===== config.mk =====
export PLATFORM = ihp-sg13g2
export DESIGN_NAME = audio_channel_link
export DESIGN_NICKNAME = d
export VERILOG_FILES = /design/src/rtl/audio_channel_link.sv
export SDC_FILE = /design/constraint.sdc
export NUM_CORES = 1
export LEC_CHECK = 0
export ABC_AREA = 1
export BUFFER_PORTS_ARGS = -buffer_cell sg13g2_buf_2
export CORE_AREA = 18 18 304 307
export CTS_BUF_LIST = sg13g2_buf_8
export DETAILED_ROUTE_END_ITERATION = 16
export DIE_AREA = 0 0 322 325
export GPL_ROUTABILITY_DRIVEN = 0
export PLACE_DENSITY = 0.72
export SYNTH_ARGS = -nofsm -noshare
export SYNTH_HDL_FRONTEND = slang
export SYNTH_SLANG_ARGS = --single-unit

===== constraint.sdc =====
create_clock -name clk -period 1.5 [get_ports clk]
set_input_delay 0.3 -clock clk [delete_from_list [all_inputs] [get_ports clk]]
set_output_delay 0.3 -clock clk [all_outputs]
set_load 0.05 [all_outputs]

===== src/rtl/audio_channel_link.sv =====
// Stereo link between the BCH encoders and decoders: runs the codec read/write
// strobes, buffers encoded left/right pairs in a small FIFO and replays them,
// optionally flipping one bit of the left word every ERR_PERIOD pushes.
module audio_channel_link #(
  parameter int unsigned WIDTH      = 24,
  parameter int unsigned DEPTH      = 8,
  parameter int unsigned ERR_PERIOD = 64
) (
  input  logic                     clk,
  input  logic                     reset,
  input  logic                     read_ready,
  input  logic                     write_ready,
  input  logic [WIDTH-1:0]         tx_left,
  input  logic [WIDTH-1:0]         tx_right,
  input  logic                     err_en,
  output logic                     read,
  output logic                     write,
  output logic [WIDTH-1:0]         rx_left,
  output logic [WIDTH-1:0]         rx_right,
  output logic [$clog2(DEPTH):0]   fifo_level,
  output logic [15:0]              err_count
);

  localparam int unsigned AW = $clog2(DEPTH);
  localparam int unsigned LW = AW + 1;
  localparam int unsigned CW = (ERR_PERIOD > 1) ? $clog2(ERR_PERIOD) : 1;
  localparam logic [CW-1:0]    CNT_LAST = CW'(ERR_PERIOD - 1);
  localparam logic [WIDTH-1:0] ONE      = WIDTH'(1);
  localparam logic [15:0]      LFSR_SEED = 16'hACE1;

  typedef enum logic {IDLE, STROBE} strobe_e;

  strobe_e rd_state_q, rd_state_d;
  strobe_e wr_state_q, wr_state_d;

  logic [2*WIDTH-1:0] mem_q [DEPTH];
  logic [AW-1:0]      wr_ptr_q, wr_ptr_d;
  logic [AW-1:0]      rd_ptr_q, rd_ptr_d;
  logic [LW-1:0]      level_q, level_d;
  logic [WIDTH-1:0]   rx_left_q, rx_left_d;
  logic [WIDTH-1:0]   rx_right_q, rx_right_d;
  logic [15:0]        lfsr_q, lfsr_d;
  logic [CW-1:0]      cnt_q, cnt_d;
  logic [15:0]        errcnt_q, errcnt_d;

  logic               full, empty, push, pop, inject, lfsr_fb;
  logic [31:0]        pos_raw, bitpos;
  logic [WIDTH-1:0]   err_mask, left_in;

  assign full  = (level_q == LW'(DEPTH));
  assign empty = (level_q == '0);
  assign push  = (rd_state_q == STROBE);
  assign pop   = (wr_state_q == IDLE) && !empty && write_ready;

  assign read       = (rd_state_q == STROBE);
  assign write      = (wr_state_q == STROBE);
  assign rx_left    = rx_left_q;
  assign rx_right   = rx_right_q;
  assign fifo_level = level_q;
  assign err_count  = errcnt_q;

  // Read and write strobe machines: one-cycle STROBE, never back to back.
  always_comb begin
    rd_state_d = IDLE;
    wr_state_d = IDLE;
    case (rd_state_q)
      IDLE:    if (read_ready && !full) rd_state_d = STROBE;
      STROBE:  rd_state_d = IDLE;
      default: rd_state_d = IDLE;
    endcase
    case (wr_state_q)
      IDLE:    if (write_ready && !empty) wr_state_d = STROBE;
      STROBE:  wr_state_d = IDLE;
      default: wr_state_d = IDLE;
    endcase
  end

  // Error injection: bit position from the pre-advance LFSR, folded into the word.
  // LFSR is the right-shift form of taps 16,14,13,11 (feedback from bits 0,2,3,5).
  always_comb begin
    pos_raw  = 32'(lfsr_q[4:0]);
    bitpos   = (pos_raw >= WIDTH) ? (pos_raw - WIDTH) : pos_raw;
    inject   = err_en && (cnt_q == CNT_LAST);
    err_mask = inject ? (ONE << bitpos) : '0;
    left_in  = tx_left ^ err_mask;
    lfsr_fb  = lfsr_q[0] ^ lfsr_q[2] ^ lfsr_q[3] ^ lfsr_q[5];
    lfsr_d   = lfsr_q;
    cnt_d    = cnt_q;
    errcnt_d = errcnt_q;
    if (push) begin
      lfsr_d = {lfsr_fb, lfsr_q[15:1]};
      cnt_d  = (cnt_q == CNT_LAST) ? '0 : cnt_q + CW'(1);
      if (inject && (errcnt_q != 16'hFFFF)) errcnt_d = errcnt_q + 16'd1;
    end
  end

  // FIFO pointers, occupancy and output holding registers.
  always_comb begin
    wr_ptr_d   = push ? wr_ptr_q + AW'(1) : wr_ptr_q;
    rd_ptr_d   = pop  ? rd_ptr_q + AW'(1) : rd_ptr_q;
    rx_left_d  = rx_left_q;
    rx_right_d = rx_right_q;
    if (pop) {rx_left_d, rx_right_d} = mem_q[rd_ptr_q];
    level_d = level_q;
    case ({push, pop})
      2'b10:   level_d = level_q + LW'(1);
      2'b01:   level_d = level_q - LW'(1);
      default: level_d = level_q;
    endcase
  end

  // Control and datapath state with synchronous active-low reset.
  always_ff @(posedge clk) begin
    if (!reset) begin
      rd_state_q <= IDLE;
      wr_state_q <= IDLE;
      wr_ptr_q   <= '0;
      rd_ptr_q   <= '0;
      level_q    <= '0;
      rx_left_q  <= '0;
      rx_right_q <= '0;
      lfsr_q     <= LFSR_SEED;
      cnt_q      <= '0;
      errcnt_q   <= '0;
    end else begin
      rd_state_q <= rd_state_d;
      wr_state_q <= wr_state_d;
      wr_ptr_q   <= wr_ptr_d;
      rd_ptr_q   <= rd_ptr_d;
      level_q    <= level_d;
      rx_left_q  <= rx_left_d;
      rx_right_q <= rx_right_d;
      lfsr_q     <= lfsr_d;
      cnt_q      <= cnt_d;
      errcnt_q   <= errcnt_d;
    end
  end

  // Pair storage; contents need no reset since the pointers define validity.
  always_ff @(posedge clk) begin
    if (reset && push) mem_q[wr_ptr_q] <= {left_in, tx_right};
  end

endmodule


; Yosys cells after proc, flatten, opt, wreduce, memory -nomap -nowiden
; Memories as Yosys holds them, arrays and structs flattened. A register that Yosys moved wholly into a read port is not among the register bits.
; Index checks and enable logic that the tools add are counted.
[word_totals]
mem_bits_rw = 384
out_inout_bits = 70
reg_bits = 50
input_bits = 53
wordCells = 52
n_memories = 1
[mem_list]
columns = memory, depth, word_bits, rd, rd_clocked_by_memory_dff, wr, line_no
row1 = mem_q, 8, 48, 1, 1, 1, 36  ; logic [2*WIDTH-1:0] mem_q [DEPTH];
[classes]
reduce_logical = 13
n_mux = 10
n_eq_ne = 5
addsub = 7
n_shift = 1
n_lt_le_gt_ge = 1
n_bitwise = 6
[op_table]
columns = cell, n
row1 = 32-bit two-way mux, 1
row2 = 1-bit by 32-bit << shifter with 24-bit output (first input constant), 1
row3 = 24-bit two-way mux, 1
row4 = 24-bit XOR, 1
row5 = 16-bit by 1-bit adder with 16-bit output (second input constant), 1
row6 = 16-bit inequality test (second input constant), 1
row7 = 4-bit one-hot mux with 2 select lines, 1
row8 = 1-bit logical AND, 7
row9 = 3-bit by 1-bit adder with 3-bit output (second input constant), 2
row10 = 6-bit by 1-bit adder with 6-bit output (second input constant), 1
row11 = 6-bit equality test (second input constant), 1
row12 = 6-bit two-way mux, 1
row13 = 5-bit by 5-bit subtractor with 6-bit output (second input constant), 1
row14 = 5-bit >= comparator (second input constant), 1
row15 = 4-bit by 1-bit adder with 4-bit output (second input constant), 1
row16 = 4-bit equality test (second input constant), 1
row17 = 4-bit logical NOT, 1
row18 = 1-bit two-way mux, 4
row19 = 1-bit one-hot mux with 2 select lines, 2
row20 = 4-bit by 1-bit subtractor with 4-bit output (second input constant), 1
row21 = 1-bit logical NOT, 3
row22 = 1-bit XOR, 3
row23 = 2-bit by 1-bit equality test with 1-bit output (second input constant), 1
row24 = 2-bit equality test (second input constant), 1
row25 = 3 further kinds, 4

; Longest topological paths before layout
; Gate-level depths: netlist of the first run.
[depth]
depth_word = 6
ltp_mapped = 14
ltp_nobuf = 13

; Least setup slack after synthesis of the first run
; OpenSTA, ideal clock, no wires.
[synth_path]
path_kind = register to register
from = register errcnt_q[1], in the netlist err_count[1]
to = register errcnt_q[12], in the netlist err_count[12]
n_path_buf = 4
path_slack_ps = -187
setup_time_ps = 129
required_time_ps = 1371
path_stages_with_launch = 14
period_less_slack_ps = 1687
arrival_ps = 1558
path_cell_list = dfrbpq_1 nand2_2 nor3_2 nand4_1 buf_4 nor3_2 nand3_1 nor3_2 nand3_1 buf_4 buf_16 buf_16 nand3_1 a21oi_2
[synth_via]
elab_chain_len = 3
word_cells_on_any_way = 4
cone_classes = add/sub: 1 / eq/ne: 1 / reduce/logical: 2
[synth_rtl]
columns = item, line_no
row1 = "start, declared", 44  ; logic [15:0] errcnt_q, errcnt_d;
row2 = "start signal, assigned", 135  ; errcnt_q <= errcnt_d;
row3 = "parallel branches: the longest is 3 deep, another holds 16-bit by 1-bit adder with 16-bit output", -
; Several ways; the timed one is not identified.
; A chain may end at the register's enable or synchronous reset.

; Worst setup path in the final report of the first run
[layout_path]
from = register errcnt_q[3], in the netlist err_count[3]
to = register errcnt_q[14], in the netlist err_count[14]
; The elaborated chain is that of the path after synthesis.

==> results_dict.tcl, run 1 <==
set metrics [dict create \
    place.detailed.hpwl_um 60800 \
    cts.hold.buffers_added 0 \
    worst_ep_required_time_ns 1.71 \
    postRouteAntennaNets 0 \
    clock_sinks 482 \
    cts_made_buffers 78 \
    worstSetupStartpointType "register" \
    hold_path.startpoint "read_ready" \
    cell_chain_of_the_critical_path "inv_1 > nor3_2 > nand4_1 > buf_2 > nor3_2 > nand3_1 > nor3_2 > nand3_1 > buf_4 > buf_2 > nor2b_1 > nor3_2" \
    cts_max_level 4 \
    finalSetupTns_ns 0 \
    r2r_depth 12 \
    layout.nets 3210 \
    clock-root-buffer "buf_8" \
    kind_of_path_behind_the_tightest_hold_check "in2reg" \
    wl_per_cell_um 25.1 \
    layout-drive-gt1-share_pct 11.6 \
    fin_area_um2 48700 \
    placeableCoreArea_um2 82000 \
    hold_violations 0 \
    setup-violations-final 0 \
    outcome "complete, but fails checks" \
    wl_metal2_um 43500 \
    fin_hold_ws_ns 0.123 \
    hold_path_end "read$_SDFF_PP0_" \
    portBuffers 122 \
    pre_cts_worst_setup_slack_ns -0.0728 \
    pin_count 123 \
    cts_tree "built" \
    synth_largest_area_cell "dfrbpq_1" \
    yosys-top-cells-area "dfrbpq_1 58%, nand2_1 7.1%, o21ai_1 6.6%" \
    fin_crit_sh_pct 95.5 \
    regToRegEndpoint "err_count[14]$_SDFFE_PN0P_" \
    worst_path_max_delay_cell "dfrbpq_2" \
    drt-pass1-iter-count 5 \
    slew_viol_final 0 \
    max_slew.worst_pin.slew_ns 0.370 \
    initial_cell_density_of_the_core_pct 49.5 \
    totalWireLength_um 79400 \
    clock_latency_ns 0.35 \
    post_drt_via_cell_ratio 5.67 \
    cp-end-kind "register" \
    drt_first_iter_violations 889 \
    postSynthAreaPerCell_um2 17.2 \
    grt_start_max_net_pins 17 \
    rr_startpoint "err_count[3]$_SDFFE_PN0P_" \
    top_library_cells_by_usage_in_the_layout_fill_and_taps_aside "482 x tiehi, 477 x dfrbpq_1, 392 x nand2_1" \
    route.vias.total 17900 \
    irDropWorstVdd_uv 14300 \
    chipHeight_um 325 \
    drcViolationCount 0 \
    ys_seq_area_share_pct 58.2 \
    synth_seq_cells 482 \
    setup_repair_after_global_routing_missed_its_margin "yes" \
    crit_fanout 6 \
    grt_pass1_vias 18300 \
    antenna_found_initial 0 \
    critical_path.max_stage_delay_ns 0.20 \
    path_clk_slew_ns 0.03 \
    grt_pass1_wl_um 124000 \
    achievable-frequency_ghz 0.698 \
    grt_remaining_overflow 0 \
    setup.worst_path.class "reg2reg" \
    clockBufferDepth 3 \
    synth_area_um2 40600 \
    power.density_nw_per_um2 697 \
    metal3_wire_len_um 34000 \
    worst_endpoint_data_arrival_time_ns 1.64 \
    fp-row-count 76 \
    fin_skew_ns 0.0130 \
    yosys_warnings 1 \
    worst_slew_margin_relative_to_its_limit_pct 85.3 \
    crit_path_frequent_cell "nor3_2" \
    total_routing_usage_reported_by_global_routing_pct 9.77 \
    drv.max_cap_violation_count 0 \
    fin_util_pct 59.4 \
    synth_cell_type_count 28 \
    drv_fanout 1 \
    reg2reg_setup_slack_ns 0.07 \
    syn2layout_area_growth_pct 20.0 \
    dieArea_um2 105000 \
    die_x_um 322 \
    final_period_minus_worst_setup_slack_ns 1.43 \
    final_common_cell "tiehi" \
    netlist_instances 2363 \
    metal4WireLength_um 1870 \
    synth_top_area_share_pct 58.2 \
    diodes 0 \
    detailed_place.area_um2 46500 \
    total_leakage_power_uw 2.34 \
    fin_ws_ns 0.0676 \
    holdPathStages 3 \
    well_tap_count 0 \
    failing_checks "fanout limit" \
]
logic make-up after synthesis:
family | after synthesis | synth area share, %
flops | 482 | 58.2
buf+inv | 326 | 5.84
simple gates | 843 | 16.8
mux | 104 | 4.65
other cells | 1 | 0.0179
compound gates | 573 | 13.3
xor+xnor | 34 | 1.22
repair_timing:
item,in CTS,in global routing
pin swaps,1,7
resized for setup,1,32
setup buffers,1,10
endpoints found under the setup margin,3,157
layout make-up:
type                    instances  area [µm²]
fillers                      4281       33300
flip-flops and latches        482       23600
multi-input cells            1554       14700
repair buffers                440        4330
tie cells                     482        3500
clock buffers                  83        1960
inverters                     119         655
through the flow:
step / cells / power (µW)
2_1_floorplan: 2844 / 24600
3_3_place_gp: 3066 / 26600
3_5_place_dp: 3066 / 26800
4_1_cts: 3150 / 34000
5_1_grt: 3160 / 35300
6_report: 3160 / 34000
power by group:
part,total [µW],internal (µW),switching (µW)
clock network,7310,4070,3240
registers,20500,19800,614
logic,6200,2290,3910
total,34000,26200,7760
critical path, delay by kind of cell (launching register included):
kind / cells / cell delay (ns)
AND/OR/NAND/NOR: 8 / 0.74
buffers and inverters: 4 / 0.36
flip-flops: 1 / 0.20
cell usage after synthesis:
library cell and n:
a21oi_1 219, a21oi_2 12, a221oi_1 13, a22oi_1 32
buf_1 167, buf_16 2, buf_2 30, buf_4 5
buf_8 3, dfrbpq_1 482, inv_1 117, inv_2 2
mux2_1 104, nand2_1 395, nand2_2 11, nand2b_1 108
nand3_1 189, nand4_1 3, nor2_1 101, nor2_2 5
nor2b_1 6, nor2b_2 1, nor3_1 19, nor3_2 5
o21ai_1 297, tiehi 1, xnor2_1 26, xor2_1 8
how the worst max path moves through the flow:
stage | from | end | slack [ns] | cells after the start
finish | err_count[3]$_SDFFE_PN0P_ | err_count[14]$_SDFFE_PN0P_ | 0.07 | 12
global placement | reset | rx_right[20]$_SDFFE_PN0P_ | -0.07 | 7
floorplan | err_count[1]$_SDFFE_PN0P_ | err_count[12]$_SDFFE_PN0P_ | -0.08 | 13
detailed placement | reset | rx_right[0]$_SDFFE_PN0P_ | -0.07 | 7
global route | err_count[1]$_SDFFE_PN0P_ | err_count[14]$_SDFFE_PN0P_ | -0.05 | 12
CTS | rd_ptr_q[1]$_SDFFE_PN0P_ | rx_right[19]$_SDFFE_PN0P_ | 0.008 | 8
flip-flops by register name, indices dropped and copies added, names as in the netlist, 3 cells and up:
signal,flops
wr_ptr_q,3
rx_right,24
err_count,16
rx_left,24
lfsr_q,16
fifo_level,4
mem_q,384
rd_ptr_q,3
cnt_q,6
routing by layer:
layer | track usage [%] | part of all wire (%)
Metal2 | 24.5 | 55
Metal3 | 15.3 | 43
Metal4 | 0.148 | 2.4
Metal5 | 0 | 0
No activity file was read; power rests on OpenSTA's default activity.
==> run 2, diff against run 1 <==
- CORE_AREA: 18 18 304 307 -> 18 18 320 323
- DIE_AREA: 0 0 322 325 -> 0 0 338 341
- PLACE_DENSITY: 0.72 -> default
- clock period: 1.5 -> 1.8 ns (I/O delays scaled with it)
==> run 2 against run 1 <==
Net effect: the run still ends with fanout limit unresolved; via count decreased by 1.7%; worst setup slack improved by 0.053 ns; routed wire length increased by 1.3%; non-clock buffer count decreased by 29; sequential power decreased by 17%; count of clock-buffer cells in the layout decreased by 2; final cell count decreased by 0.89%; global-route usage decreased by 0.78 points; cell area decreased by 1.7%; critical endpoint is now err_count[5]$_SDFFE_PN0P_; largest power group unchanged.
==> results_dict.tcl, run 2 (synthesized netlist as in run 1, its figures left out) <==
set metrics [dict create \
    outcome "complete, but fails checks" \
    failing_checks "fanout limit" \
    final_period_minus_worst_setup_slack_ns 1.68 \
    kind_of_path_behind_the_tightest_hold_check "in2reg" \
    irDropWorstVdd_uv 8980 \
    largest_reg_flops 384 \
    syn2layout_area_growth_pct 18.0 \
    grt_pass1_vias 18100 \
    final_cells 3132 \
    setup_repair_after_global_routing_missed_its_margin "no" \
    antenna_found_initial 0 \
    top_library_cells_by_usage_in_the_layout_fill_and_taps_aside "482 x dfrbpq_1, 482 x tiehi, 395 x nand2_1" \
    max_slew.worst_pin.slew_ns 0.425 \
    drt_first_iter_violations 839 \
    detailed_place.area_um2 46000 \
    place.detailed.hpwl_um 61800 \
    cts_made_buffers 78 \
    portBuffers 122 \
    net_switching_fraction_of_the_power_pct 22.9 \
    power.share.sequential_pct 60.7 \
    diodes 0 \
    power.density_nw_per_um2 586 \
    grt_pass1_wl_um 124000 \
    cts.hold.buffers_added 0 \
    chipHeight_um 341 \
    power.combinational.fraction_pct 18.0 \
    postRouteAntennaNets 0 \
    worst_endpoint_data_arrival_time_ns 1.90 \
    route.vias.total 17600 \
    cts_max_level 4 \
    worst_ep_required_time_ns 2.02 \
    placedCellCount 3046 \
    post_drt_via_cell_ratio 5.63 \
    hold_violations 0 \
    pin_count 123 \
    layout-drive-gt1-share_pct 9.77 \
    grt_start_max_net_pins 17 \
    cts_tree "built" \
    initial_cell_density_of_the_core_pct 44.5 \
    clock_latency_ns 0.35 \
    p_switching_uw 6420 \
    seqCellArea_um2 23600 \
    fin_area_um2 47900 \
    grt_remaining_overflow 0 \
    dieArea_um2 115000 \
    fin_crit_sh_pct 93.3 \
    fp-row-count 80 \
    die_x_um 338 \
    p_clk_share_pct 21.4 \
    path_clk_slew_ns 0.03 \
    fin_skew_ns 0.0108 \
    slew_viol_final 0 \
    drv.max_cap_violation_count 0 \
    cp-end-kind "register" \
    drv_fanout 1 \
    achievable-frequency_ghz 0.595 \
    worst_slew_margin_relative_to_its_limit_pct 83.1 \
    worstSetupStartpointType "register" \
    well_tap_count 0 \
    total_routing_usage_reported_by_global_routing_pct 8.99 \
    drcViolationCount 0 \
    clock_sinks 482 \
    finalSetupTns_ns 0 \
    drt-pass1-iter-count 5 \
    wl_per_cell_um 25.7 \
    setup.worst_path.class "reg2reg" \
    num-fill-cells 5130 \
    footprint_of_the_multi_input_gates_um2 14600 \
    clock-root-buffer "buf_8" \
    totalWireLength_um 80400 \
    intPower_uw 21700 \
    layout.nets 3181 \
    placeableCoreArea_um2 91200 \
    setup-violations-final 0 \
    total_leakage_power_uw 2.92 \
    clockBufferDepth 3 \
    largest_register "mem_q" \
    power_uw 28100 \
    crit_fanout 8 \
]
[run 2: changes by cell type in the layout (fill, tap and decap cells not counted), sizes merged]
| cell | previous run | this run |
|---|---|---|
| buf | 523 | 492 |
| inv | 119 | 122 |
[run 2: repair_timing]
item / 4_1_cts / 5_1_grt
setup endpoints to repair: 0 / 9
setup buffers: 0 / 2
resized for setup: 0 / 3
hold endpoints to repair: 0 / 0
[run 2: worst paths after layout]
path,from,end,slack [ns],cells after the start
min reg2reg,mem_q[7][3]$_DFFE_PP_,mem_q[7][3]$_DFFE_PP_,0.29,2
max,err_count[1]$_SDFFE_PN0P_,err_count[5]$_SDFFE_PN0P_,0.12,12
min,read_ready,read$_SDFF_PP0_,0.19,3
max reg2reg,err_count[1]$_SDFFE_PN0P_,err_count[5]$_SDFFE_PN0P_,0.12,12
[run 2: area by class of cell]
type | count | share of cell area (%)
repair buffers | 411 | 7.56
inverters | 119 | 1.36
clock inverters | 3 | 0.0454
tie cells | 482 | 7.30
multi-input cells | 1554 | 30.5
clock buffers | 81 | 3.99
flip-flops and latches | 482 | 49.3
[run 2: power by group through the flow]
| stage | registers, µW | clock network (µW) | logic [µW] |
|---|---|---|---|
| after floorplan | 17600 | 0 | 2830 |
| after global placement | 17100 | 0 | 4960 |
| after detailed placement | 17200 | 0 | 5050 |
| after CTS | 17000 | 6080 | 5070 |
| after global routing | 17100 | 6470 | 5650 |
| final | 17000 | 6000 | 5050 |
[run 2: critical path: stages, from the launching register on]
cell and delay, ns:
dfrbpq_1 0.22, nand2_2 0.09, nor3_2 0.11, nand4_1 0.18, nor3_2 0.13, nand3_1 0.14
nor3_2 0.10, nand3_1 0.15, buf_4 0.14, buf_2 0.12, nand2_1 0.05, nand2_2 0.04
a21oi_1 0.07
[run 2: layer usage]
layer / wire length, µm / global-route usage [%] / vias to the layer above
Metal1: - / - / 9329
Metal2: 45300 / 22.7 / 7997
Metal5: 26 / 0 / -
Metal4: 1800 / 0.0905 / 3
Metal3: 33300 / 13.9 / 294
[run 2: metrics by stage]
stage	setup WS (ns)	utilization, %	hold slack [ns]
after floorplan	0.113	-	0.262
after global placement	0.0842	50.4	0.275
after detailed placement	0.0473	50.4	0.279
after CTS	0.0434	52.5	0.157
after global routing	0.0191	52.6	0.153
final	0.120	52.6	0.187
==> run 3, diff against run 2 <==
- REMOVE_ABC_BUFFERS: default -> 1
==> run 3 against run 2 <==
Net effect: the run still ends with fanout limit unresolved; routed wire length is 1.6% higher; global-route usage grew 0.21 points; clock power about the same.
==> results_dict.tcl, run 3 (synthesized netlist as in run 1, its figures left out) <==
set metrics [dict create \
    initial_cell_density_of_the_core_pct 44.5 \
    crit_fanout 4 \
    metal4WireLength_um 2350 \
    post_drt_via_cell_ratio 5.64 \
    cell_chain_of_the_critical_path "nand2_2 > nor3_2 > buf_1 > buf_1 > buf_1 > buf_1 > buf_1 > buf_1 > buf_1 > buf_1 > buf_1 > buf_1 > buf_1 > nor2b_1 > nand3_1 > a21oi_1" \
    diodes 0 \
    layout-drive-gt1-share_pct 9.97 \
    seqCellArea_um2 23600 \
    wl_per_cell_um 26.0 \
    final_period_minus_worst_setup_slack_ns 1.77 \
    drv.max_cap_violation_count 0 \
    worst_slew_margin_relative_to_its_limit_pct 83.6 \
    well_tap_count 0 \
    rr_startpoint "err_count[1]$_SDFFE_PN0P_" \
    pre_cts_worst_setup_slack_ns -0.000875 \
    irDropWorstVdd_uv 16900 \
    fin_util_pct 52.6 \
    net_switching_fraction_of_the_power_pct 22.9 \
    final_common_cell "tiehi" \
    fp-row-count 80 \
    p_switching_uw 6430 \
    grt_start_max_net_pins 17 \
    cts_tree "built" \
    chipHeight_um 341 \
    clock_sinks 482 \
    crit_path_frequent_cell "buf_1" \
    drv_fanout 1 \
    setup_repair_after_global_routing_missed_its_margin "yes" \
    power.density_nw_per_um2 586 \
    cts.hold.buffers_added 0 \
    route.vias.total 17700 \
    total_leakage_power_uw 2.91 \
    wl_metal2_um 43800 \
    cts_max_level 4 \
    intPower_uw 21700 \
    worst_path_max_delay_cell "dfrbpq_2" \
    drt_first_iter_violations 844 \
    placeableCoreArea_um2 91200 \
    cp-end-kind "register" \
    largest_reg_flops 384 \
    clockBufferDepth 3 \
    worstSetupStartpointType "register" \
    power.combinational.fraction_pct 18.0 \
    r2r_depth 16 \
    grt_pass1_wl_um 127000 \
    top_library_cells_by_usage_in_the_layout_fill_and_taps_aside "482 x tiehi, 480 x dfrbpq_1, 395 x nand2_1" \
    dieArea_um2 115000 \
    setup-violations-final 0 \
    totalWireLength_um 81700 \
    footprint_of_the_multi_input_gates_um2 14600 \
    largest_register "mem_q" \
    grt_remaining_overflow 0 \
    clock-root-buffer "buf_8" \
    portBuffers 122 \
    failing_checks "fanout limit" \
    antenna_found_initial 0 \
    detailed_place.area_um2 45800 \
    cts_made_buffers 78 \
    fin_crit_sh_pct 98.2 \
    worst_ep_required_time_ns 2.02 \
    max_slew.worst_pin.slew_ns 0.410 \
    setup.worst_path.class "reg2reg" \
    hold_path.startpoint "read_ready" \
    layout.nets 3189 \
    hold_violations 0 \
    die_x_um 338 \
    total_routing_usage_reported_by_global_routing_pct 9.20 \
    drcViolationCount 0 \
    worst_endpoint_data_arrival_time_ns 1.99 \
    drt-pass1-iter-count 5 \
    fin_hold_ws_ns 0.189 \
    achievable-frequency_ghz 0.566 \
    fin_ws_ns 0.0319 \
    regToRegEndpoint "err_count[5]$_SDFFE_PN0P_" \
    kind_of_path_behind_the_tightest_hold_check "in2reg" \
    syn2layout_area_growth_pct 18.1 \
    final_cells 3139 \
    grt_pass1_vias 18400 \
    num-fill-cells 5179 \
    place.detailed.hpwl_um 62100 \
    capture_point_of_the_critical_path "err_count[5]$_SDFFE_PN0P_" \
    slew_viol_final 0 \
    fin_skew_ns 0.0123 \
    outcome "complete, but fails checks" \
    clock_latency_ns 0.35 \
    start_point_of_the_critical_path "err_count[1]$_SDFFE_PN0P_" \
    path_clk_slew_ns 0.03 \
    metal3_wire_len_um 35500 \
    placedCellCount 3037 \
    postRouteAntennaNets 0 \
    critical_path.max_stage_delay_ns 0.21 \
    pin_count 123 \
    power.share.sequential_pct 60.7 \
    fin_area_um2 47900 \
    p_clk_share_pct 21.3 \
    reg2reg_setup_slack_ns 0.03 \
]
-- run 3: cell types whose count changed in the layout (fill, tap and decap cells not counted), moves of 2 or more --
| cell | change |
|---|---|
| buf_1 | +8 |
| buf_8 | -5 |
| inv_1 | -5 |
| inv_2 | +4 |
| buf_2 | +3 |
| buf_4 | +2 |
| dfrbpq_1 | -2 |
| dfrbpq_2 | +2 |
-- run 3: how the worst min path moves through the flow --
stage	end	slack, ns	depth (start not counted)
2_1_floorplan	cnt_q[5]$_SDFFE_PN0P_	0.26	1
3_3_place_gp	mem_q[1][9]$_DFFE_PP_	0.28	2
3_5_place_dp	mem_q[1][10]$_DFFE_PP_	0.28	2
4_1_cts	read$_SDFF_PP0_	0.14	3
5_1_grt	read$_SDFF_PP0_	0.09	3
6_report	read$_SDFF_PP0_	0.19	3
-- run 3: layout make-up --
cell class	instances	area share [%]
sequential	482	49.3
multi-input combinational	1554	30.5
timing repair buffer	419	7.55
tie	482	7.30
clock buffer	81	3.99
inverter	119	1.37
clock inverter	2	0.0379
-- run 3: worst max-delay path, delay by kind of cell, from the launching register on --
| family | cells | cell delay [ns] |
|---|---|---|
| DFF | 1 | 0.21 |
| buffers and inverters | 11 | 0.78 |
| AOI/OAI and AO/OA | 1 | 0.09 |
| and+or+nand+nor | 4 | 0.56 |
-- run 3: power groups by stage --
stage | logic (µW) | clock network, µW | registers, µW
floorplan | 2660 | 0 | 17800
global placement | 4950 | 0 | 17100
detailed placement | 5040 | 0 | 17200
CTS | 5060 | 6070 | 17000
global route | 5630 | 6470 | 17100
finish | 5050 | 5990 | 17000
-- run 3: routing by layer --
layer   track usage, %  part of all wire (%)
Metal3            14.9                    43
Metal2            22.3                    54
Metal5               0                 0.058
Metal4           0.232                   2.9
-- run 3: per-stage QoR --
step / power [µW] / setup TNS (ns)
2_1_floorplan: 20400 / -281.44
3_3_place_gp: 22100 / 0
3_5_place_dp: 22200 / -0.000875
4_1_cts: 28200 / 0
5_1_grt: 29200 / -1.25
6_report: 28100 / 0
-- run 3: timing repair --
item | CTS | global route
setup endpoints to repair | 0 | 112
resized for setup | 0 | 12
setup buffers | 0 | 20
